[src/rtl/processador_multiciclo.sv]
// Multicycle register-file core: FETCH -> EXEC -> WB, plus a sticky HALT state.
// EXEC computes into holding registers; WB commits the register file, result and flags.
module processador_multiciclo #(
  parameter  int DATA_W  = 8,
  parameter  int NREGS   = 8,
  localparam int RA_W    = $clog2(NREGS),
  localparam int INSTR_W = 5 + 3 * RA_W
) (
  input  logic               clk,
  input  logic               rst,
  input  logic               instr_valid,
  output logic               instr_ready,
  input  logic [INSTR_W-1:0] instr,
  input  logic [DATA_W-1:0]  in_data,
  output logic [DATA_W-1:0]  out_data,
  output logic               out_valid,
  output logic [DATA_W-1:0]  result,
  output logic               zero_flag,
  output logic               carry_flag,
  output logic               sign_flag,
  output logic               parity_flag,
  output logic               overflow_flag,
  output logic               busy,
  output logic               halted
);

  localparam logic [1:0] S_FETCH = 2'd0;
  localparam logic [1:0] S_EXEC  = 2'd1;
  localparam logic [1:0] S_WB    = 2'd2;
  localparam logic [1:0] S_HALT  = 2'd3;

  localparam logic [4:0] OP_ADD  = 5'd0;
  localparam logic [4:0] OP_SUB  = 5'd1;
  localparam logic [4:0] OP_MUL  = 5'd2;
  localparam logic [4:0] OP_DIV  = 5'd3;
  localparam logic [4:0] OP_MOD  = 5'd4;
  localparam logic [4:0] OP_AND  = 5'd5;
  localparam logic [4:0] OP_OR   = 5'd6;
  localparam logic [4:0] OP_XOR  = 5'd7;
  localparam logic [4:0] OP_GT   = 5'd8;
  localparam logic [4:0] OP_LT   = 5'd9;
  localparam logic [4:0] OP_EQ   = 5'd10;
  localparam logic [4:0] OP_NE   = 5'd11;
  localparam logic [4:0] OP_MOV  = 5'd12;
  localparam logic [4:0] OP_SHL  = 5'd13;
  localparam logic [4:0] OP_SHR  = 5'd14;
  localparam logic [4:0] OP_NOT  = 5'd15;
  localparam logic [4:0] OP_IN   = 5'd16;
  localparam logic [4:0] OP_OUT  = 5'd17;
  localparam logic [4:0] OP_HALT = 5'd18;

  logic [1:0]          state;
  logic [INSTR_W-1:0]  instr_p0;
  logic [4:0]          op_p0;
  logic [RA_W-1:0]     rd_p0, ra_p0, rb_p0;
  logic [DATA_W-1:0]   regs [NREGS];
  logic [DATA_W-1:0]   a_p0, b_p0;
  logic [DATA_W:0]     sum;
  logic [DATA_W-1:0]   alu_res;
  logic                alu_carry, alu_ovf;
  logic [DATA_W-1:0]   res_p1;
  logic [4:0]          flags_p1;
  logic [4:0]          flags;

  // Flag vector order: {zero, carry, sign, parity(even), overflow}
  function automatic logic [4:0] pack_flags(input logic [DATA_W-1:0] r,
                                            input logic c, input logic v);
    return {(r == '0), c, r[DATA_W-1], ~^r, v};
  endfunction

  assign {op_p0, rd_p0, ra_p0, rb_p0} = instr_p0;
  assign a_p0 = regs[ra_p0];
  assign b_p0 = regs[rb_p0];

  always_comb begin
    sum       = '0;
    alu_res   = '0;
    alu_carry = 1'b0;
    alu_ovf   = 1'b0;
    case (op_p0)
      OP_ADD: begin
        sum       = {1'b0, a_p0} + {1'b0, b_p0};
        alu_res   = sum[DATA_W-1:0];
        alu_carry = sum[DATA_W];
        alu_ovf   = (a_p0[DATA_W-1] == b_p0[DATA_W-1]) && (alu_res[DATA_W-1] != a_p0[DATA_W-1]);
      end
      OP_SUB: begin
        alu_res   = a_p0 - b_p0;
        alu_carry = (a_p0 < b_p0);
        alu_ovf   = (a_p0[DATA_W-1] != b_p0[DATA_W-1]) && (alu_res[DATA_W-1] != a_p0[DATA_W-1]);
      end
      OP_MUL: alu_res = a_p0 * b_p0;
      // Divide by zero saturates to all ones and raises carry.
      OP_DIV: begin
        alu_carry = (b_p0 == '0);
        alu_res   = alu_carry ? '1 : a_p0 / b_p0;
      end
      OP_MOD: begin
        alu_carry = (b_p0 == '0);
        alu_res   = alu_carry ? '1 : a_p0 % b_p0;
      end
      OP_AND: alu_res = a_p0 & b_p0;
      OP_OR:  alu_res = a_p0 | b_p0;
      OP_XOR: alu_res = a_p0 ^ b_p0;
      OP_GT:  alu_res = {{(DATA_W-1){1'b0}}, (a_p0 > b_p0)};
      OP_LT:  alu_res = {{(DATA_W-1){1'b0}}, (a_p0 < b_p0)};
      OP_EQ:  alu_res = {{(DATA_W-1){1'b0}}, (a_p0 == b_p0)};
      OP_NE:  alu_res = {{(DATA_W-1){1'b0}}, (a_p0 != b_p0)};
      OP_MOV: alu_res = a_p0;
      OP_SHL: alu_res = {a_p0[DATA_W-2:0], 1'b0};
      OP_SHR: alu_res = {1'b0, a_p0[DATA_W-1:1]};
      OP_NOT: alu_res = ~a_p0;
      OP_IN:  alu_res = in_data;
      default: alu_res = '0;
    endcase
  end

  always_ff @(posedge clk) begin
    if (rst) begin
      state     <= S_FETCH;
      instr_p0  <= '0;
      res_p1    <= '0;
      flags_p1  <= '0;
      flags     <= '0;
      result    <= '0;
      out_data  <= '0;
      out_valid <= 1'b0;
      for (int i = 0; i < NREGS; i++) regs[i] <= '0;
    end else begin
      out_valid <= 1'b0;
      case (state)
        // p0: instruction capture
        S_FETCH: begin
          if (instr_valid) begin
            instr_p0 <= instr;
            state    <= S_EXEC;
          end
        end
        // p1: operands read, result and next flags held for commit
        S_EXEC: begin
          res_p1   <= alu_res;
          flags_p1 <= pack_flags(alu_res, alu_carry, alu_ovf);
          if (op_p0 == OP_OUT) begin
            out_data  <= a_p0;
            out_valid <= 1'b1;
          end
          state <= S_WB;
        end
        // p2: commit
        S_WB: begin
          if (op_p0 <= OP_IN) begin
            regs[rd_p0] <= res_p1;
            result      <= res_p1;
          end
          if (op_p0 <= OP_NOT) flags <= flags_p1;
          state <= (op_p0 == OP_HALT) ? S_HALT : S_FETCH;
        end
        default: state <= S_HALT;
      endcase
    end
  end

  assign {zero_flag, carry_flag, sign_flag, parity_flag, overflow_flag} = flags;
  assign instr_ready = (state == S_FETCH);
  assign busy        = (state == S_EXEC) || (state == S_WB);
  assign halted      = (state == S_HALT);

endmodule

[config.mk]
export PLATFORM = ihp-sg13g2
export DESIGN_NAME = processador_multiciclo
export DESIGN_NICKNAME = d
export VERILOG_FILES = /design/src/rtl/processador_multiciclo.sv
export SDC_FILE = /design/constraint.sdc
export NUM_CORES = 1
export LEC_CHECK = 0
export ABC_AREA = 1
export BUFFER_PORTS_ARGS = -buffer_cell sg13g2_buf_2
export CAP_MARGIN = 20
export CORE_MARGIN = 20
export CORE_UTILIZATION = 35
export CTS_CLUSTER_DIAMETER = 50
export DETAILED_ROUTE_END_ITERATION = 8
export GPL_ROUTABILITY_DRIVEN = 0
export GPL_TIMING_DRIVEN = 1
export HOLD_SLACK_MARGIN = 0.12
export PLACE_DENSITY = 0.56
export SETUP_SLACK_MARGIN = 0.4
export SYNTH_ARGS = -nofsm -noshare
export SYNTH_HDL_FRONTEND = slang
export SYNTH_SLANG_ARGS = --single-unit
[constraint.sdc]
create_clock -name clk -period 7.77 [get_ports clk]
set_clock_uncertainty 0.1 [all_clocks]
set_input_delay 1.1655 -clock clk [delete_from_list [all_inputs] [get_ports clk]]
set_output_delay 1.1655 -clock clk [all_outputs]
set_load 0.02 [all_outputs]
# After elaboration in Yosys (flattened, before gate mapping)
# Memories as Yosys holds them, arrays and structs flattened. A register that Yosys moved wholly into a read port is not among the register bits.
# Index checks and enable logic that the tools add are counted.
# word_totals
register_bits,51
word_cells,88
n_memories,1
out_inout_bits,25
ramBits,64
# mem_list
memory,words,word_bits,rd,rd_clocked_by_memory_dff,write_ports,line_no,source
regs,8,8,2,2,8,56,logic [DATA_W-1:0] regs [NREGS];
# classes
n_mul,1
div,2
n_mux,22
magnitude_cmp,4
addsub,2
eq_ne,28
n_bitwise,5
reduce_logical,15
# ops
op,count
8-bit one-hot mux with 17 select lines,1
5-bit by 4-bit equality test with 1-bit output (second input constant),8
8-bit 2-to-1 mux,3
5-bit by 3-bit equality test with 1-bit output (second input constant),4
8-bit logical NOT,2
5-bit equality test (second input constant),3
3-bit 2-to-1 mux,5
5-bit by 2-bit equality test with 1-bit output (second input constant),2
8-bit by 8-bit adder with 9-bit output,1
8-bit bitwise AND,1
8-bit by 8-bit divider with 8-bit output,1
8-bit equality test,1
8-bit > comparator,1
8-bit < comparator,1
8-bit by 8-bit modulo with 8-bit output,1
8-bit by 8-bit multiplier with 8-bit output,1
1-bit 2-to-1 mux,8
8-bit inequality test,1
8-bit inverter,1
8-bit OR,1
2-bit AND reduction,4
8-bit OR reduction,1
8-bit XNOR reduction,1
8-bit subtractor,1
other kinds (19),25

# Logic depth before layout (Yosys ltp)
# depth
ltp_word,7
mapped_depth,80

# Least setup slack after synthesis
# No wires, ideal clock.
# synth_timing
path_type,register -> register
startpoint,register (tool-made name)
endpoint,register flags_p1[1]
setup_time_ns,0.125
slack_ns,2.049
t_arrival_ns,5.496
required_ns,7.545
path_stages_with_launch,72
path_cell_list,dfrbpq_1 -> buf_16 -> buf_16 -> buf_4 -> a21oi_1 -> o21ai_1 -> nand2_1 -> nand2_1 -> and2_1 -> nand3_1 -> a21oi_2 -> nand2_2 -> nand3_1 -> nand3_1 -> nand2_2 -> nand2_2 -> o21ai_1 -> xnor2_1 -> (+36 left out) -> nand3_1 -> nand2_2 -> nand2_1 -> nand2_2 -> nand2_2 -> nand2_2 -> nand2_2 -> nand2_2 -> nand2_2 -> nand2_2 -> nand3_1 -> a21oi_2 -> xnor2_1 -> nand2_1 -> nand2_1 -> nand2_2 -> nand2_2 -> a21oi_2
# synth_lines
item,line_no,source
"end signal, assigned",142,"flags_p1 <= pack_flags(alu_res, alu_carry, alu_ovf);"
"end, declared",62,logic [4:0] flags_p1;

==> insert_results.sql <==
INSERT INTO impl_metrics (metric_group, metric, value, unit) VALUES
('status', 'run_status', 'complete, but fails checks', ''),
('status', 'violations_in_the_final_reports', 'max-fanout violations', ''),
('run', 'maxCapViolCount', '0', ''),
('floorplan', 'design.die.area', '69020', 'um^2'),
('worst_setup_path', 'timing.critical_path.to_type', 'flip-flop', ''),
('logic_synthesis', 'synth_seq_area_share', '33.86', '%'),
('worst_setup_path', 'crit_path_kind', 'flip-flop to flip-flop', ''),
('timing', 'post-route-min-period', '6.882', 'ns'),
('logic_synthesis', 'ys_ff_latch', '120', ''),
('worst_setup_path', 'worst_path_max_stage_delay', '0.25', 'ns'),
('clock_network', 'clock_path_buffers', '3', ''),
('clock_network', 'cts_tree', 'done', ''),
('timing', 'finalHoldViolations', '0', ''),
('worst_setup_path', 'critical_path_arrival', '7.02', 'ns'),
('floorplan', 'placement_rows', '58', ''),
('layout', 'area_growth', '16.71', '%'),
('power_and_ir_drop', 'net-switching-power', '1.080', 'mW'),
('logic_synthesis', 'synth.lib_cells_used.distinct', '35', ''),
('logic_synthesis', 'avgSynthCellArea', '12.27', 'um^2'),
('logic_synthesis', 'ys.flop_type', 'sg13g2_dfrbpq_1', ''),
('timing', 'slew_headroom', '76.34', '%'),
('floorplan', 'floorplan.tapcells', '0', ''),
('clock_network', 'clk-insertion-delay-late', '0.37', 'ns'),
('grt', 'grt_pass1_wl', '64660', 'um'),
('power_and_ir_drop', 'power.share.switching', '35.48', '%'),
('power_and_ir_drop', 'pwr_density_cell', '150.2', 'nW/um^2'),
('timing', 'fmaxAchievable', '145.3', 'MHz'),
('logic_synthesis', 'mappedNetlistArea', '17360', 'um^2'),
('timing', 'pins_over_their_fanout_limit', '1', ''),
('floorplan', 'floorplan.initialDensity', '35.63', '%'),
('power_and_ir_drop', 'p_leak', '1852', 'nW'),
('power_and_ir_drop', 'clock_power_share', '28.4', '%'),
('clock_network', 'root_buffer', 'sg13g2_buf_8', ''),
('placement', 'place.detailed.hpwl', '34010', 'um'),
('power_and_ir_drop', 'p_seq_share', '29.1', '%'),
('layout', 'antennaDiodeCount', '0', ''),
('floorplan', 'floorplan.die.height', '262.7', 'um'),
('layout', 'post-route-util', '41.59', '%'),
('detailed_routing', 'wl_per_cell', '25.46', 'um'),
('clock_network', 'inserted_clock_buffers', '49', ''),
('timing', 'timing.setup.tns', '0', 'ns'),
('detailed_routing', 'first_iter_violations', '517', ''),
('floorplan', 'die_width', '262.7', 'um'),
('logic_synthesis', 'synth.top_cell.area_share', '33.86', '%'),
('logic_synthesis', 'ys_warn_count', '1', ''),
('logic_synthesis', 'synth_area_leader_cell', 'sg13g2_dfrbpq_1', ''),
('logic_synthesis', 'synth_common_cells', 'sg13g2_nand2_1, sg13g2_o21ai_1, sg13g2_a21oi_1, sg13g2_inv_1, sg13g2_dfrbpq_1', ''),
('placement', 'port_buffers', '49', ''),
('layout', 'finalNetCount', '1703', ''),
('worst_setup_path', 'crit_path_top_delay_cell', 'sg13g2_dfrbpq_2', ''),
('detailed_routing', 'vias', '9971', ''),
('detailed_routing', 'post-route-drc-count', '0', ''),
('detailed_routing', 'drt_pass1_iterations', '5', ''),
('grt', 'antenna_violations_before_repair', '0', ''),
('timing', 'timing.final.crit_share', '88.57', '%'),
('timing', 'slew_violations', '0', ''),
('clock_network', 'cts.reportedPaths.clkPinSlew', '0.03', 'ns'),
('power_and_ir_drop', 'power.internal', '1.962', 'mW'),
('floorplan', 'boundaryPins', '50', ''),
('detailed_routing', 'route.final.wire_length', '42870', 'um'),
('timing', 'worst-slew-pin-transition', '0.5932', 'ns'),
('power_and_ir_drop', 'combPwrFrac', '42.5', '%'),
('worst_setup_path', 'worst-path-max-fanout', '8', ''),
('layout', 'share_of_cells_above_drive_strength_1', '10.87', '%'),
('detailed_routing', 'vias_per_cell', '5.921', ''),
('timing', 'unrepaired_setup_endpoints_after_global_routing', 'false', ''),
('timing', 'finalSetupViolCount', '0', ''),
('power_and_ir_drop', 'worst_case_vdd_ir_drop', '8.571', 'mV'),
('grt', 'grt_start_max_net_pins', '17', ''),
('logic_synthesis', 'synth_most_common_cell', 'sg13g2_nand2_1', ''),
('detailed_routing', 'antenna_violating_nets_post_route', '0', '');
## power groups by stage
stage	clock network (mW)	logic (mW)	registers, mW
3_5_place_dp	0	1.19	0.893
5_1_grt	0.907	1.42	0.888
2_1_floorplan	0	0.999	0.888
6_report	0.865	1.29	0.886
3_3_place_gp	0	1.20	0.892
4_1_cts	0.871	1.21	0.886
## final timing paths
path | depth (start not counted) | slack, ns | end | startpoint
max reg2reg | 75 | 0.89 | flags_p1[1] | flip-flop
min | 2 | 0.18 | result[2] | result[2]
min reg2reg | 2 | 0.18 | result[2] | result[2]
max | 75 | 0.89 | flags_p1[1] | flip-flop
## worst max-delay path, delay by kind of cell, from the launching register on
kind	cells	cell delay, ns
buf+inv	7	0.78
compound gates	9	0.93
simple gates	55	4.14
flops	1	0.25
xor+xnor	3	0.39
mux	1	0.19
## registers in the layout, summed over array words and instances (netlist names), named ones only
| signal | cells |
|---|---|
| flags | 5 |
| result | 8 |
| flags_p1 | 5 |
| out_valid | 1 |
| instr_p0 | 14 |
| regs | 64 |
| state | 2 |
| res_p1 | 7 |
| out_data | 8 |
## layout by cell type (no fill, tap or decap), types with 11 or more instances in the layout
cell	synthesis	layout
sg13g2_nor3_1	13	13
sg13g2_nor2b_1	15	15
sg13g2_a22oi_1	17	17
sg13g2_o21ai_1	200	200
sg13g2_inv_1	149	157
sg13g2_nand4_1	13	13
sg13g2_buf_2	4	60
sg13g2_buf_16	3	16
sg13g2_buf_1	27	90
sg13g2_buf_8	5	33
sg13g2_tiehi	1	120
sg13g2_nor2_1	109	108
sg13g2_nand2b_1	22	22
sg13g2_nand2_1	291	287
sg13g2_nand2_2	44	48
sg13g2_xor2_1	32	32
sg13g2_a21oi_1	149	148
sg13g2_xnor2_1	52	52
sg13g2_nand3_1	83	83
sg13g2_dfrbpq_1	120	118
sg13g2_a221oi_1	11	11
## stage by stage
stage / hold slack, ns / setup slack [ns] / total power [mW] / area [um^2] / cells
final: 0.1841 / 0.8882 / 3.043 / 20260 / 1684
after global routing: 0.1970 / 0.3508 / 3.211 / 20260 / 1684
after CTS: 0.1754 / 0.4741 / 2.966 / 19930 / 1648
after detailed placement: 0.1801 / 0.4381 / 2.087 / 18380 / 1591
after global placement: 0.1778 / 0.6715 / 2.090 / 18380 / 1591
after floorplan: 0.1636 / 2.049 / 1.888 / 18230 / 1534
## per-layer routing
metal   vias to the layer above  share of wire [%]  global-route usage [%]  wire (um)
Metal4                       10                3.9                  0.1255       1658
Metal5                        -              0.082                       0         35
Metal3                      272                 47                   14.11      20270
Metal1                     5156                  -                       -          -
Metal2                     4533                 49                   18.13      20900
## layout make-up
cell class,instances,area [um^2]
tie cells,120,870.9
inverters,155,881.8
clock buffers,49,1504
repair buffers,152,1227
flip-flops and latches,120,5882
clock inverters,8,43.55
fillers,3206,28460
multi-input cells,1080,9854
## cells by family (layout without fill, tap and decap cells)
family                 Yosys count  count (layout)  synth area share [%]
AND/OR/NAND/NOR                609             609                 28.50
AO/OA/AOI/OAI                  386             386                 20.92
buffers and inverters          214             364                 9.552
flip-flops                     120             120                 33.86
XOR/XNOR                        84              84                 7.023
other                            1             120               0.04180
multiplexers                     1               1                0.1045
## timing repair
| action | 4_1_cts | 5_1_grt |
|---|---|---|
| gates resized for setup | 1 | 19 |
| setup buffers | 0 | 36 |
| endpoints found under the setup margin | 1 | 10 |
| pin swaps | 0 | 12 |
| hold buffers | 0 | 0 |
Power figures use the tool's default switching activity.
